[src/rtl/regfile_wb_arb.sv]
// Write-back arbiter: round-robin selection among ALU, load and mul/div results
// into a single registered register-file write port, with pending-write tracking.
module regfile_wb_arb (
    input  logic        clk,
    input  logic        rst,
    input  logic        hold,
    input  logic [2:0]  req_valid,
    input  logic [4:0]  req_addr0,
    input  logic [4:0]  req_addr1,
    input  logic [4:0]  req_addr2,
    input  logic [31:0] req_data0,
    input  logic [31:0] req_data1,
    input  logic [31:0] req_data2,
    output logic [2:0]  req_ready,
    output logic        rf_ena,
    output logic        rf_we,
    output logic [4:0]  rf_waddr,
    output logic [31:0] rf_wdata,
    output logic [31:0] pend_mask,
    output logic [15:0] wb_count
);

    logic [1:0]  last_r;
    logic        rf_ena_r;
    logic        rf_we_r;
    logic [4:0]  rf_waddr_r;
    logic [31:0] rf_wdata_r;
    logic [15:0] wb_count_r;

    logic [1:0]  c1_s;
    logic [1:0]  c2_s;
    logic [2:0]  grant_s;
    logic [1:0]  gidx_s;
    logic        xfer_s;
    logic [4:0]  sel_addr_s;
    logic [31:0] sel_data_s;
    logic [31:0] pend_s;

    function automatic logic [1:0] inc3(input logic [1:0] v);
        case (v)
            2'd0:    inc3 = 2'd1;
            2'd1:    inc3 = 2'd2;
            default: inc3 = 2'd0;
        endcase
    endfunction

    function automatic logic [31:0] dec5(input logic [4:0] a);
        dec5 = 32'd1 << a;
    endfunction

    // Round-robin grant: search last+1, last+2, then last itself.
    always_comb begin
        c1_s    = inc3(last_r);
        c2_s    = inc3(c1_s);
        grant_s = 3'b000;
        gidx_s  = last_r;
        if (rst || hold) begin
            grant_s = 3'b000;
        end else if (req_valid[c1_s]) begin
            grant_s = 3'b001 << c1_s;
            gidx_s  = c1_s;
        end else if (req_valid[c2_s]) begin
            grant_s = 3'b001 << c2_s;
            gidx_s  = c2_s;
        end else if (req_valid[last_r]) begin
            grant_s = 3'b001 << last_r;
            gidx_s  = last_r;
        end else begin
            grant_s = 3'b000;
        end
    end

    assign xfer_s = |grant_s;

    // Select the winning source's address and data.
    always_comb begin
        case (gidx_s)
            2'd0: begin
                sel_addr_s = req_addr0;
                sel_data_s = req_data0;
            end
            2'd1: begin
                sel_addr_s = req_addr1;
                sel_data_s = req_data1;
            end
            default: begin
                sel_addr_s = req_addr2;
                sel_data_s = req_data2;
            end
        endcase
    end

    // Registers requested plus in-flight destinations; r0 is never pending.
    always_comb begin
        pend_s = (req_valid[0] ? dec5(req_addr0)  : 32'd0)
               | (req_valid[1] ? dec5(req_addr1)  : 32'd0)
               | (req_valid[2] ? dec5(req_addr2)  : 32'd0)
               | (rf_we_r      ? dec5(rf_waddr_r) : 32'd0);
        pend_s[0] = 1'b0;
    end

    // Output stage, grant pointer and commit counter; writes to r0 are consumed silently.
    always_ff @(posedge clk or posedge rst) begin
        if (rst) begin
            last_r     <= 2'd2;
            rf_ena_r   <= 1'b0;
            rf_we_r    <= 1'b0;
            rf_waddr_r <= 5'd0;
            rf_wdata_r <= 32'd0;
            wb_count_r <= 16'd0;
        end else begin
            rf_ena_r <= 1'b1;
            if (xfer_s) begin
                last_r     <= gidx_s;
                rf_we_r    <= (sel_addr_s != 5'd0);
                rf_waddr_r <= sel_addr_s;
                rf_wdata_r <= sel_data_s;
                if (sel_addr_s != 5'd0) begin
                    wb_count_r <= wb_count_r + 16'd1;
                end
            end else begin
                rf_we_r <= 1'b0;
            end
        end
    end

    assign req_ready = grant_s;
    assign rf_ena    = rf_ena_r;
    assign rf_we     = rf_we_r;
    assign rf_waddr  = rf_waddr_r;
    assign rf_wdata  = rf_wdata_r;
    assign pend_mask = pend_s;
    assign wb_count  = wb_count_r;

endmodule
[config.mk]
export PLATFORM = ihp-sg13g2
export DESIGN_NAME = regfile_wb_arb
export DESIGN_NICKNAME = d
export VERILOG_FILES = /design/src/rtl/regfile_wb_arb.sv
export SDC_FILE = /design/constraint.sdc
export NUM_CORES = 1
export LEC_CHECK = 0
export BUFFER_PORTS_ARGS = -buffer_cell sg13g2_buf_2
export CORE_MARGIN = 17
export CORE_UTILIZATION = 40
export CTS_CLUSTER_SIZE = 8
export DETAILED_ROUTE_END_ITERATION = 8
export PLACE_DENSITY = 0.68
export SLEW_MARGIN = 20
export SYNTH_ARGS = -nofsm -noshare
export SYNTH_HDL_FRONTEND = slang
export SYNTH_SLANG_ARGS = --single-unit
[constraint.sdc]
create_clock -name clk -period 1.6 [get_ports clk]
set_input_delay 0.24 -clock clk [delete_from_list [all_inputs] [get_ports clk]]
set_output_delay 0.24 -clock clk [all_outputs]
set_load 0.1 [all_outputs]
[ihp-sg13g2_excerpts/config.mk]
# Excerpt of ihp-sg13g2/config.mk
# A value set with ?= is a default, which the design's own settings replace.
export DONT_USE_CELLS += \
sg13g2_lgcp_1 \
sg13g2_sighold \
sg13g2_slgcp_1 \
sg13g2_dfrbp_2
export CORE_MARGIN ?= 17.5
export PLACE_DENSITY ?= 0.65
export MIN_ROUTING_LAYER    ?= Metal2
export MAX_ROUTING_LAYER    ?= Metal5
[ihp-sg13g2_excerpts/tech.lef]
# Excerpt of ihp-sg13g2/lef/sg13g2_tech.lef
LAYER Metal1
  TYPE ROUTING ;
  DIRECTION HORIZONTAL ;
  PITCH 0.42 ;
  WIDTH 0.16 ;
END Metal1
LAYER Metal2
  TYPE ROUTING ;
  DIRECTION VERTICAL ;
  PITCH 0.48 ;
  WIDTH 0.20 ;
END Metal2
LAYER Metal3
  TYPE ROUTING ;
  DIRECTION HORIZONTAL ;
  PITCH 0.42 ;
  WIDTH 0.20 ;
END Metal3
LAYER Metal4
  TYPE ROUTING ;
  DIRECTION VERTICAL ;
  PITCH 0.48 ;
  WIDTH 0.20 ;
END Metal4
LAYER Metal5
  TYPE ROUTING ;
  DIRECTION HORIZONTAL ;
  PITCH 0.42 ;
  WIDTH 0.20 ;
END Metal5
# Excerpt of ihp-sg13g2/lef/sg13g2_stdcell.lef
SITE CoreSite
  CLASS CORE ;
  SIZE 0.48 BY 3.78 ;
END CoreSite
[ihp-sg13g2_excerpts/setRC.tcl]
# Excerpt of ihp-sg13g2/setRC.tcl
# Resistance in kohm and capacitance in pF, per um of wire. Final timing uses extracted values instead.
set_layer_rc -layer Metal2 -resistance 2.53519E-03 -capacitance 1.69121E-04
set_layer_rc -layer Metal3 -resistance 1.54329E-03 -capacitance 1.82832E-04
set_layer_rc -layer Metal4 -resistance 6.31424E-04 -capacitance 1.66454E-04
set_layer_rc -layer Metal5 -resistance 6.84051E-04 -capacitance 8.57431E-05
set_wire_rc -signal -resistance 2.07259E-03 -capacitance 1.73072E-04
set_wire_rc -clock -resistance 2.48603E-03 -capacitance 1.44812E-04
[ihp-sg13g2_excerpts/cells.lib]
/* Parts of the Liberty data used for synthesis and timing (excerpt, values as in the source).
   Cells: for some kinds of gate, the type with the most total area after synthesis of run 1. Some
   cells of the worst setup path after synthesis of run 1 are included. Some of that path's arcs
   have their delay table, with only the index points near the path's slews and loads. Where several
   tables fit an arc's edges, the slowest sets its delay; tables that set no delay on this path are
   left out. The other tables are samples, cut to their first index points. Other cells, attributes
   and tables are omitted. */
/* ihp-sg13g2/lib/sg13g2_stdcell_typ_1p20V_25C.lib */
library (sg13g2_stdcell_typ_1p20V_25C) {
  delay_model : table_lookup;
  capacitive_load_unit (1,pf);
  leakage_power_unit : "1pW";
  time_unit : "1ns";
  voltage_unit : "1V";
  input_threshold_pct_fall : 50;
  input_threshold_pct_rise : 50;
  nom_temperature : 25;
  nom_voltage : 1.2;
  output_threshold_pct_fall : 50;
  output_threshold_pct_rise : 50;
  slew_lower_threshold_pct_fall : 20;
  slew_lower_threshold_pct_rise : 20;
  slew_upper_threshold_pct_fall : 80;
  slew_upper_threshold_pct_rise : 80;
  operating_conditions (sg13g2_stdcell_typ_1p20V_25C) {
    process : 1;
    temperature : 25;
    voltage : 1.2;
  }
  power_lut_template (POWER_7x7ds1) {
    variable_1 : input_transition_time;
    variable_2 : total_output_net_capacitance;
  }
  lu_table_template (TIMING_DELAY_7x7ds1) {
    variable_1 : input_net_transition;
    variable_2 : total_output_net_capacitance;
  }
  power_lut_template (passive_POWER_7x1ds1) {
    variable_1 : input_transition_time;
  }
  cell (sg13g2_a22oi_1) {
    area : 10.8486;
    cell_leakage_power : 138.865;
    pin (Y) {
      direction : "output";
      function : "!((A1*A2)+(B1*B2))";
      timing () {
        related_pin : "B1";
        timing_sense : negative_unate;
        timing_type : combinational;
        when : "(A1 * !A2)";
        cell_fall (TIMING_DELAY_7x7ds1) {
          index_1 ("0.174, 0.3294, 0.6408, 1.263");
          index_2 ("0.001, 0.0234");
          values ( \
            "0.0807496, 0.201356", \
            "0.101953, 0.253105", \
            "0.129183, 0.333669", \
            "0.164868, 0.452975" \
          );
        }
      }
      internal_power () {
        related_pin : "B2";
        rise_power (POWER_7x7ds1) {
          index_1 ("0.0186, 0.0966, 0.174");
          index_2 ("0.001, 0.0234");
          values ( \
            "0.00281697, 0.00308297", \
            "0.0025287, 0.00283682", \
            "0.00258575, 0.00281569" \
          );
        }
      }
    }
    pin (A1) {
      direction : "input";
      capacitance : 0.00310361;
    }
    pin (A2) {
      direction : "input";
      capacitance : 0.00309569;
    }
    pin (B1) {
      direction : "input";
      capacitance : 0.00303787;
    }
    pin (B2) {
      direction : "input";
      capacitance : 0.00301539;
    }
  }
  cell (sg13g2_and3_1) {
    area : 12.7008;
    cell_leakage_power : 146.662;
    pin (X) {
      direction : "output";
      function : "(A*B*C)";
    }
    pin (A) {
      direction : "input";
      capacitance : 0.00253572;
    }
    pin (B) {
      direction : "input";
      capacitance : 0.00251441;
    }
    pin (C) {
      direction : "input";
      capacitance : 0.00252248;
    }
  }
  cell (sg13g2_dfrbpq_1) {
    area : 48.9888;
    cell_leakage_power : 510.516;
    pin (Q) {
      direction : "output";
      function : "IQ";
      timing () {
        related_pin : "CLK";
        timing_sense : non_unate;
        timing_type : rising_edge;
        cell_rise (TIMING_DELAY_7x7ds1) {
          index_1 ("0.0186, 0.0966");
          index_2 ("0.108, 0.18");
          values ( \
            "0.456284, 0.655461", \
            "0.494267, 0.693571" \
          );
        }
      }
    }
    pin (CLK) {
      direction : "input";
      capacitance : 0.00276968;
      internal_power () {
        rise_power (passive_POWER_7x1ds1) {
          index_1 ("0.0186, 0.0966");
          values ( \
            "0.0110468, 0.0106605" \
          );
        }
      }
    }
    pin (D) {
      direction : "input";
      capacitance : 0.00141962;
    }
    pin (RESET_B) {
      direction : "input";
      capacitance : 0.00508666;
    }
    ff (IQ,IQN) {
      clear : "RESET_B'";
      clocked_on : "CLK";
      next_state : "D";
    }
  }
  cell (sg13g2_inv_1) {
    area : 5.4432;
    pin (Y) {
      direction : "output";
      function : "!(A)";
      timing () {
        related_pin : "A";
        timing_sense : negative_unate;
        timing_type : combinational;
        cell_fall (TIMING_DELAY_7x7ds1) {
          index_1 ("0.174, 0.3294, 0.6408");
          index_2 ("0.001, 0.0234");
          values ( \
            "0.0504068, 0.151895", \
            "0.0639681, 0.20284", \
            "0.0825663, 0.278092" \
          );
        }
      }
    }
    pin (A) {
      direction : "input";
      capacitance : 0.00286745;
    }
  }
  cell (sg13g2_nand2_1) {
    area : 7.2576;
    pin (Y) {
      direction : "output";
      function : "!(A*B)";
      timing () {
        related_pin : "B";
        timing_sense : negative_unate;
        timing_type : combinational;
        cell_rise (TIMING_DELAY_7x7ds1) {
          index_1 ("0.0186, 0.0966, 0.174");
          index_2 ("0.039, 0.0648, 0.108");
          values ( \
            "0.133536, 0.204924, 0.324401", \
            "0.178013, 0.249646, 0.36911", \
            "0.217453, 0.29175, 0.411651" \
          );
        }
      }
    }
    pin (A) {
      direction : "input";
      capacitance : 0.00288593;
    }
    pin (B) {
      direction : "input";
      capacitance : 0.00297812;
    }
  }
  cell (sg13g2_nor2_1) {
    area : 7.2576;
    cell_leakage_power : 82.9235;
    pin (Y) {
      direction : "output";
      function : "!(A+B)";
    }
    pin (A) {
      direction : "input";
      capacitance : 0.00304068;
    }
    pin (B) {
      direction : "input";
      capacitance : 0.00291906;
    }
  }
  cell (sg13g2_nor3_1) {
    area : 9.072;
    pin (Y) {
      direction : "output";
      function : "!(A+B+C)";
      timing () {
        related_pin : "A";
        timing_sense : negative_unate;
        timing_type : combinational;
        cell_rise (TIMING_DELAY_7x7ds1) {
          index_1 ("0.0966, 0.174, 0.3294");
          index_2 ("0.0234, 0.039");
          values ( \
            "0.302984, 0.439952", \
            "0.324683, 0.461865", \
            "0.36402, 0.503558" \
          );
        }
      }
    }
    pin (A) {
      direction : "input";
      capacitance : 0.00301098;
    }
    pin (B) {
      direction : "input";
      capacitance : 0.00302226;
    }
    pin (C) {
      direction : "input";
      capacitance : 0.00289876;
    }
  }
}
Use of the excerpt's cells after synthesis of run 1
{"cell_type": "dfrbpq_1", "n": 57, "total_area_um2": 2792.4}
{"cell_type": "a22oi_1", "n": 70, "total_area_um2": 759.4}
{"cell_type": "and3_1", "n": 40, "total_area_um2": 508.0}
{"cell_type": "nor2_1", "n": 52, "total_area_um2": 377.4}
{"cell_type": "nand2_1", "n": 44, "total_area_um2": 319.3}
{"cell_type": "nor3_1", "n": 20, "total_area_um2": 181.4}
{"cell_type": "inv_1", "n": 27, "total_area_um2": 147.0}
{"cell_type": "other types (29)", "n": 223, "total_area_um2": 2387.8}
{"cell_type": "all cells", "n": 533, "total_area_um2": 7472.7}

Slew, load and delay along the worst setup path after synthesis of run 1
Ideal clock, no wire load.
{"block": "synth_path_start", "path_kind": "register to output", "launch_clk_at_ns": 0.0000}
{"cell_type": "dfrbpq_1", "pins": "CLK to Q", "edge_in_out": "rise to rise", "input_slew_ns": 0.0000, "output_load_pF": 0.1084, "cell_delay_ns": 0.4484, "t_out_ns": 0.4484}
{"cell_type": "inv_1", "pins": "A to Y", "edge_in_out": "rise to fall", "input_slew_ns": 0.4439, "output_load_pF": 0.0089, "cell_delay_ns": 0.1270, "t_out_ns": 0.5753}
{"cell_type": "nor3_1", "pins": "A to Y", "edge_in_out": "fall to rise", "input_slew_ns": 0.1000, "output_load_pF": 0.0254, "cell_delay_ns": 0.3215, "t_out_ns": 0.8968}
{"cell_type": "a22oi_1", "pins": "B1 to Y", "edge_in_out": "rise to fall", "input_slew_ns": 0.3813, "output_load_pF": 0.0029, "cell_delay_ns": 0.1198, "t_out_ns": 1.0166}
{"cell_type": "nand2_1", "pins": "B to Y", "edge_in_out": "fall to rise", "input_slew_ns": 0.0938, "output_load_pF": 0.1000, "cell_delay_ns": 0.3454, "t_out_ns": 1.3620}
{"block": "synth_path_end", "arrival_ns": 1.3620, "required_ns": 1.3600, "path_slack_ns": -0.0020}

==> metrics.yaml, run 1 <==
timing:
  drv_fanout: 1
  skew_ns: 0.00401
  period_share: 0.955
  max_slew_margin: 0.861
  slew_viol_final: 0
  max_freq_ghz: 0.654
  hold_viol_final: 0
  worst_slew_pin_slew_ns: 0.348
  min_period_ns: 1.53
  finalSetupViolations: 0
  tns_ns: 0
synthesis:
  yosysTopAreaCell: "dfrbpq_1"
  synthTopCellsByCount: "a22oi_1 (70), dfrbpq_1 (57), nor2_1 (52)"
  post_synth.cell_area_avg_um2: 14.0
  yosys_warnings: 1
  synthCells: 533
  netlist_area_um2: 7480
  synth.area.top_cells: "dfrbpq_1 (37%), a22oi_1 (10%), and3_1 (6.8%)"
  synthesis.nets: 650
  yosys.area.top_type_share: 0.374
  ys_types: 36
  ys_seq_area_frac: 0.374
  ys.flop_type: "dfrbpq_1"
  synth_most_common_cell: "a22oi_1"
  synth-seq-cells: 57
cts:
  clkLatencyLatePin_ns: 0.33
  cts-root-buf: "buf_4"
  numCtsBuffers: 17
  cts_setup_buffers: 0
  cts.sinks: 57
  cts.htree.levels: 4
  cts_hold_buf: 0
  clockBufferDepth: 2
  path_clk_slew_ns: 0.03
  cts_tree: "done"
placed_design:
  dp_hpwl_um: 19000
  io_buffers: 205
  place_congestion: 0.648
power:
  p_leak_nw: 557
  ir_worst_vdd_v: 0.00893
  power_w: 0.00629
  pwr_density_cell_nw_per_um2: 619
routing:
  routed_wl_um: 23100
  via_count: 4936
  drtAntennaViolNets: 0
  drtIter0Drc: 314
  post-route-drc-count: 0
  drtPass1Iterations: 5
  wl_per_cell_um: 29.6
  post_drt_via_cell_ratio: 6.33
floorplanning:
  die_w_um: 171
  taps: 0
  start_util: 0.414
  dieArea_um2: 29100
  core_um2: 18000
  die_height_um: 171
  placementRows: 35
  ios: 207
global_route:
  grt_pass1_wl_um: 34900
  grt_overflow: 0
  grt_use_total: 0.106
  antenna_found_initial: 0
  grt_pass1_vias: 5063
  grt_start_max_net_pins: 17
final_layout:
  syn_to_final_growth_pct: 36.0
  antennaDiodeCount: 0
  multi_input_area_um2: 4090
  drive_above_1_share: 0.329
  fillers: 1052
  final_nets: 892
  regArea_um2: 2790
worst_setup_path:
  end_kind: "primary output"
  arrival_ns: 1.29
  cp-start-kind: "flop"
  criticalPathCategory: "reg2out"
  cp.required_ns: 1.36
  r2r_slack_ns: 0.18
  worstPathMaxFanout: 8
hold_path:
  hold_class: "in2reg"
job:
  cap_violations: 0
outcome:
  status: "finished, violations left"
  violations: "max-fanout violations"
[area by class of cell]
| cell class | instances | share of cell area |
|---|---|---|
| flip-flops and latches | 57 | 0.275 |
| tie cells | 2 | 0.00143 |
| clock buffers | 17 | 0.0385 |
| inverters | 29 | 0.0159 |
| clock inverters | 7 | 0.00375 |
| multi-input cells | 399 | 0.402 |
| repair buffers | 269 | 0.264 |
[flip-flops by register name (all words and copies together), names as in the netlist]
| register | count |
|---|---|
| rf_we | 1 |
| wb_count | 16 |
| rf_ena | 1 |
| rf_waddr | 5 |
| rf_wdata | 32 |
| last_r | 2 |
[stage by stage]
step	instance area [um2]	hold WS, ns	utilization	setup slack, ns	cells
after floorplan	7490	0.377	-	0.00181	533
after global placement	9680	0.266	0.537	0.131	756
after detailed placement	9680	0.271	0.537	0.0506	756
after CTS	10100	0.115	0.561	0.0157	780
after global routing	10200	0.119	0.564	-0.0111	780
final	10200	0.123	0.564	0.0716	780
[kinds of logic after synthesis]
family	after synthesis	synth area share
and+or+nand+nor	215	0.264
AOI/OAI and AO/OA	163	0.237
buffers and inverters	75	0.0804
DFF	57	0.374
xor gates and xnor gates	16	0.0311
muxes	5	0.0121
other	2	0.00194
[what timing repair did]
item | in CTS | in global routing
endpoints found under the setup margin | 3 | 16
gates resized for setup | 1 | 11
cloned | 0 | 0
[report_power, final]
part	switching (W)	internal (W)
clock	0.000443	0.000764
combinational	0.00191	0.000684
sequential	0.000170	0.00232
total	0.00252	0.00377
[layer usage]
| metal | global-route usage | part of all wire | wire [um] |
|---|---|---|---|
| Metal4 | 0.00280 | 0.051 | 1190 |
| Metal3 | 0.186 | 0.50 | 11500 |
| Metal2 | 0.240 | 0.45 | 10400 |
| Metal5 | 0 | 0.0013 | 29 |
[final timing paths]
kind,from,to,cells after the start
max,rf_waddr[4],pend_mask[31],4
min,req_data0[19],rf_wdata[19],3
max reg2reg,last_r[1],rf_wdata[11],8
min reg2reg,wb_count[15],wb_count[15],1
max in group asynchronous,rst,wb_count[14],4
min in group asynchronous,rst,last_r[1],2
[worst max-delay path, cell delays in order, from the launching register on]
cell	delay, ns
dfrbpq_1	0.26
and3_1	0.30
a22oi_1	0.11
nand2_1	0.07
buf_2	0.22
[layout by cell type (no fill, tap or decap), drive strengths merged, types with 8 or more instances in the layout]
cell | synthesis | final
buf | 46 | 286
a22oi | 70 | 70
dfrbpq | 57 | 57
nor2 | 53 | 53
a21oi | 47 | 47
nand2 | 44 | 44
and3 | 40 | 40
inv | 29 | 36
a221oi | 24 | 24
nor3 | 21 | 21
and2 | 19 | 19
o21ai | 17 | 17
nor2b | 14 | 14
xor2 | 12 | 12
nand3 | 8 | 8
(Power assumes the default switching activity.)
==> run 2: changes to the inputs <==
CORE_UTILIZATION = 45   (was 40)
PLACE_DENSITY = 0.76   (was 0.68)
==> run 2 against run 1 <==
Compared with the run above:
- the run still ends with max-fanout violations unresolved
- sequential share of layout area up 0.48 points
- highest routed layer unchanged
- sequential cell count unchanged
- cell count unchanged
- combinational power about the same
==> metrics.yaml, run 2 (synthesis results as in run 1) <==
cts:
  numCtsBuffers: 17  # unchanged
  cts_tree: "done"
  cts.sinks: 57  # unchanged
  cts.htree.levels: 4  # unchanged
  clkLatencyLatePin_ns: 0.33  # about the same
  cts-root-buf: "buf_4"
  path_clk_slew_ns: 0.03  # about the same
  clockBufferDepth: 2  # unchanged
worst_setup_path:
  end_kind: "primary output"
  arrival_ns: 1.28  # about the same
  cp.required_ns: 1.36  # about the same
  criticalPathCategory: "reg2out"
  r2r-end: "rf_wdata[10]"
  r2r_slack_ns: 0.17  # about the same
  r2r_cells: 7  # -1
  timing.rr.start: "last_r[0]"
  crit_start: "rf_waddr[1]"
  worstPathMaxFanout: 7  # -1
  cp-start-kind: "flop"
routing:
  post_drt_via_cell_ratio: 6.49  # +2.5%
  post-route-drc-count: 0  # unchanged
  drtAntennaViolNets: 0  # unchanged
  dr_wl_metal3_um: 10800  # -5.9%
  drtIter0Drc: 443  # +41%
  via_count: 5061  # +2.5%
  routed_wl_um: 23100  # about the same
  wl_per_cell_um: 29.7  # about the same
  metal4_length_um: 1050  # -12%
  wl_metal2_um: 11200  # +7.4%
  drtPass1Iterations: 4  # -1
floorplanning:
  die_height_um: 163  # -4.6%
  dieArea_um2: 26500  # -9.0%
  ios: 207  # unchanged
  core_um2: 16000  # -11%
  start_util: 0.468  # +0.0531
  taps: 0  # unchanged
  placementRows: 33  # -5.7%
  die_w_um: 163  # -4.6%
timing:
  finalSetupViolations: 0  # unchanged
  hold_viol_final: 0  # unchanged
  min_period_ns: 1.52  # -0.00798 ns
  max_slew_margin: 0.846  # -0.0154
  max_freq_ghz: 0.658  # +0.52%
  skew_ns: 0.00363  # -0.000382 ns
  slew_viol_final: 0  # unchanged
  drv_fanout: 1  # unchanged
  period_share: 0.950  # -0.00499
  worst_slew_pin_slew_ns: 0.387  # +0.0385 ns
  whs_ns: 0.120  # -0.00296 ns
  tns_ns: 0  # unchanged
placed_design:
  dp_hpwl_um: 18800  # -1.4%
  place_congestion: 0.619  # -4.4%
  dpl_cell_area_um2: 9490  # -1.9%
  io_buffers: 205  # unchanged
global_route:
  grt_overflow: 0  # unchanged
  grt_start_max_net_pins: 17  # unchanged
  grt_pass1_wl_um: 34700  # -0.80%
  antenna_found_initial: 0  # unchanged
  grt_pass1_vias: 5053  # -0.20%
  grt_use_total: 0.115  # +0.00942
final_layout:
  layout_commonest_cell: "buf_2"
  syn_to_final_growth_pct: 33.7
  antennaDiodeCount: 0  # unchanged
  largest_reg_flops: 32  # unchanged
  postLayoutCoreUtil: 0.625  # +0.0612
  fillers: 894  # -15%
  final_cell_mix: "buf_2 (203), a22oi_1 (70), dfrbpq_1 (57)"
  final_nets: 892  # unchanged
  drive_above_1_share: 0.324  # -0.00513
  final_area_um2: 9990  # -1.7%
outcome:
  violations: "max-fanout violations"
  status: "finished, violations left"
power:
  pwr_density_cell_nw_per_um2: 628  # +1.5%
  p_leak_nw: 434  # -22%
  power_w: 0.00628  # -0.27%
  ir_worst_vdd_v: 0.00542  # -39%
hold_path:
  hold_class: "in2reg"
  holdPathEnd: "rf_wdata[14]"
  min_path_cells: 3  # unchanged
  hp-start: "req_data0[14]"
job:
  cap_violations: 0  # unchanged
run 2: worst max-delay path: stages (launching register included):
cell and delay [ns]:
dfrbpq_1 0.25, nor2b_1 0.16, and2_1 0.18, a22oi_1 0.09, nand2_1 0.06, buf_2 0.21
run 2: worst max path at each step:
| stage | to | slack [ns] | cells past startpoint |
|---|---|---|---|
| 6_report | pend_mask[22] | 0.08 | 5 |
| 5_1_grt | pend_mask[23] | -0.01 | 5 |
| 4_1_cts | pend_mask[3] | 0.01 | 6 |
| 3_5_place_dp | rf_wdata[7] | 0.05 | 10 |
| 3_3_place_gp | rf_wdata[5] | 0.11 | 10 |
| 2_1_floorplan | pend_mask[10] | 0.002 | 4 |
run 2: per-stage QoR:
| stage | worst slack, ns | instances |
|---|---|---|
| after CTS | 0.0111 | 779 |
| after floorplan | 0.00181 | 533 |
| after global placement | 0.111 | 755 |
| after global routing | -0.0123 | 780 |
| after detailed placement | 0.0453 | 755 |
| final | 0.0796 | 780 |
run 2: cell type report:
class / count / area [um2] / area share
clock buffers: 17 / 392 / 0.0392
clock inverters: 7 / 38.1 / 0.00381
inverters: 29 / 161 / 0.0162
multi-input cells: 399 / 4090 / 0.410
flip-flops and latches: 57 / 2790 / 0.279
tie cells: 2 / 14.5 / 0.00145
repair buffers: 269 / 2500 / 0.250
run 2: metal layers:
metal / GRT usage / part of all wire / vias up
Metal5: 0 / 0.0037 / -
Metal4: 0.00103 / 0.045 / 15
Metal3: 0.192 / 0.47 / 236
Metal2: 0.278 / 0.49 / 2352
Metal1: - / - / 2458
run 2: timing repair:
item,4_1_cts,5_1_grt
endpoints found under the setup margin,0,18
hold buffers,0,0
setup buffers,0,1
gates resized for setup,0,11
run 2: report_power, final:
part | switching (W) | internal [W]
sequential | 0.000165 | 0.00232
combinational | 0.00192 | 0.000657
clock | 0.000449 | 0.000765
==> run 3: changes to the inputs <==
BUFFER_PORTS_ARGS = default   (was -buffer_cell sg13g2_buf_2)
DONT_BUFFER_PORTS = 1   (was default)
PLACE_DENSITY = default   (was 0.76)
==> run 3 against run 2 <==
Compared with the run above:
- the flow still finishes with violations (max-fanout violations)
- first-iteration DRC count is 16% lower
- critical path depth is 1 higher
- clock power hardly changed
- combinational power is 40% lower
- sequential share of layout area is 3.7 points higher
- worst setup slack better by 0.0015 ns
- fmax is 0.10% higher
- clock skew hardly changed
- utilization is 7.2 points lower
- critical endpoint is now pend_mask[7]
==> metrics.yaml, run 3 (synthesis results as in run 1) <==
timing:
  drv_fanout: 1  # unchanged
  whs_ns: 0.0562  # -0.0640 ns
  max_freq_ghz: 0.658  # +0.10%
  hold_viol_final: 0  # unchanged
  finalSetupViolations: 0  # unchanged
  period_share: 0.949  # -0.000954
  max_slew_margin: 0.808  # -0.0379
  worst_slew_pin_slew_ns: 0.482  # +0.0950 ns
  grt_setup_unrepaired: "false"
  skew_ns: 0.00331  # -0.000317 ns
  slew_viol_final: 0  # unchanged
  min_period_ns: 1.52  # -0.00153 ns
  tns_ns: 0  # unchanged
placed_design:
  place_congestion: 0.629  # +1.5%
  dp_hpwl_um: 17900  # -4.8%
  io_buffers: 0  # -100%
outcome:
  status: "finished, violations left"
  violations: "max-fanout violations"
final_layout:
  final_cell_mix: "a22oi_1 (70), buf_1 (69), dfrbpq_1 (56)"
  final_nets: 738  # -17%
  layout_commonest_cell: "a22oi_1"
  drive_above_1_share: 0.131  # -0.193
  largest_reg_flops: 32  # unchanged
  syn_to_final_growth_pct: 18.2
  antennaDiodeCount: 0  # unchanged
routing:
  post_drt_via_cell_ratio: 7.23  # +11%
  via_count: 4527  # -11%
  drtAntennaViolNets: 0  # unchanged
  post-route-drc-count: 0  # unchanged
  drtIter0Drc: 371  # -16%
  wl_per_cell_um: 34.5  # +16%
  routed_wl_um: 21600  # -6.6%
  drtPass1Iterations: 4  # unchanged
worst_setup_path:
  cp.required_ns: 1.36  # about the same
  arrival_ns: 1.28  # about the same
  end_kind: "primary output"
  criticalPathCategory: "reg2out"
  worstPathMaxFanout: 7  # unchanged
  cp-start-kind: "flop"
floorplanning:
  taps: 0  # unchanged
  ios: 207  # unchanged
  placementRows: 33  # unchanged
  start_util: 0.468  # unchanged
  die_height_um: 163  # unchanged
  dieArea_um2: 26500  # unchanged
  core_um2: 16000  # unchanged
  die_w_um: 163  # unchanged
cts:
  clockBufferDepth: 2  # unchanged
  cts.sinks: 57  # unchanged
  cts-root-buf: "buf_4"
  cts.htree.levels: 4  # unchanged
  cts_tree: "done"
  numCtsBuffers: 17  # unchanged
  clkLatencyLatePin_ns: 0.33  # about the same
  path_clk_slew_ns: 0.03  # about the same
  cts_hold_buf: 0  # unchanged
power:
  power_w: 0.00600  # -4.3%
  p_leak_nw: 497  # +14%
  ir_worst_vdd_v: 0.0117  # +120%
  pwr_density_cell_nw_per_um2: 680  # +8.2%
global_route:
  grt_use_total: 0.109  # -0.00618
  antenna_found_initial: 0  # unchanged
  grt_start_max_net_pins: 17  # unchanged
  grt_pass1_vias: 4406  # -13%
  grt_overflow: 0  # unchanged
  grt_pass1_wl_um: 32000  # -7.6%
hold_path:
  hold_class: "in2reg"
job:
  cap_violations: 0  # unchanged
[run 3: changes by cell type in the layout (fill, tap and decap cells not counted), sizes merged]
cell	change
buf	-154
[run 3: metal layers]
| metal | track usage | wire length (um) |
|---|---|---|
| Metal5 | 0 | 39 |
| Metal4 | 0.00172 | 1270 |
| Metal3 | 0.175 | 9980 |
| Metal2 | 0.270 | 10300 |
[run 3: through the flow]
stage	std cells	utilization	setup WS (ns)	area [um2]
after CTS	624	0.550	0.0309	8800
after detailed placement	600	0.523	0.00392	8370
after global placement	597	0.522	0.152	8350
after global routing	626	0.553	0.000187	8840
final	626	0.553	0.0811	8840
after floorplan	533	-	0.00181	7490
[run 3: report_power, final]
group / internal, W / total (W) / switching, W
combinational: 0.000475 / 0.00155 / 0.00107
clock: 0.000765 / 0.00121 / 0.000440
sequential: 0.00232 / 0.00325 / 0.000927
[run 3: layout make-up]
cell class | instances | area (um2)
Timing Repair Buffer | 115 | 1340
Fill cell | 936 | 7150
Tie cell | 2 | 14.5
Clock buffer | 17 | 392
Clock inverter | 7 | 38.1
Inverter | 29 | 161
Sequential cell | 57 | 2790
Multi-Input combinational cell | 399 | 4100
[run 3: worst max-delay path, stage by stage (launching register included)]
cell      delay (ns)
dfrbpq_1        0.23
inv_1           0.07
nor3_1          0.10
buf_1           0.20
a22oi_1         0.12
nand2_1         0.10
buf_8           0.13
[run 3: worst paths after layout]
check / endpoint / slack (ns) / start / cells after the start
setup / recovery: pend_mask[7] / 0.08 / rf_we / 6
hold / removal: rf_wdata[14] / 0.06 / req_data0[14] / 2
max in group asynchronous: rf_wdata[13] / 1.01 / rst / 3
hold reg to reg: wb_count[14] / 0.29 / wb_count[14] / 1
setup reg to reg: rf_wdata[1] / 0.13 / last_r[0] / 9
min in group asynchronous: wb_count[15] / 0.13 / rst / 1
[run 3: what timing repair did]
item / 4_1_cts / 5_1_grt
endpoints found under the setup margin: 0 / 18
gates resized for setup: 0 / 5
setup buffers: 0 / 2
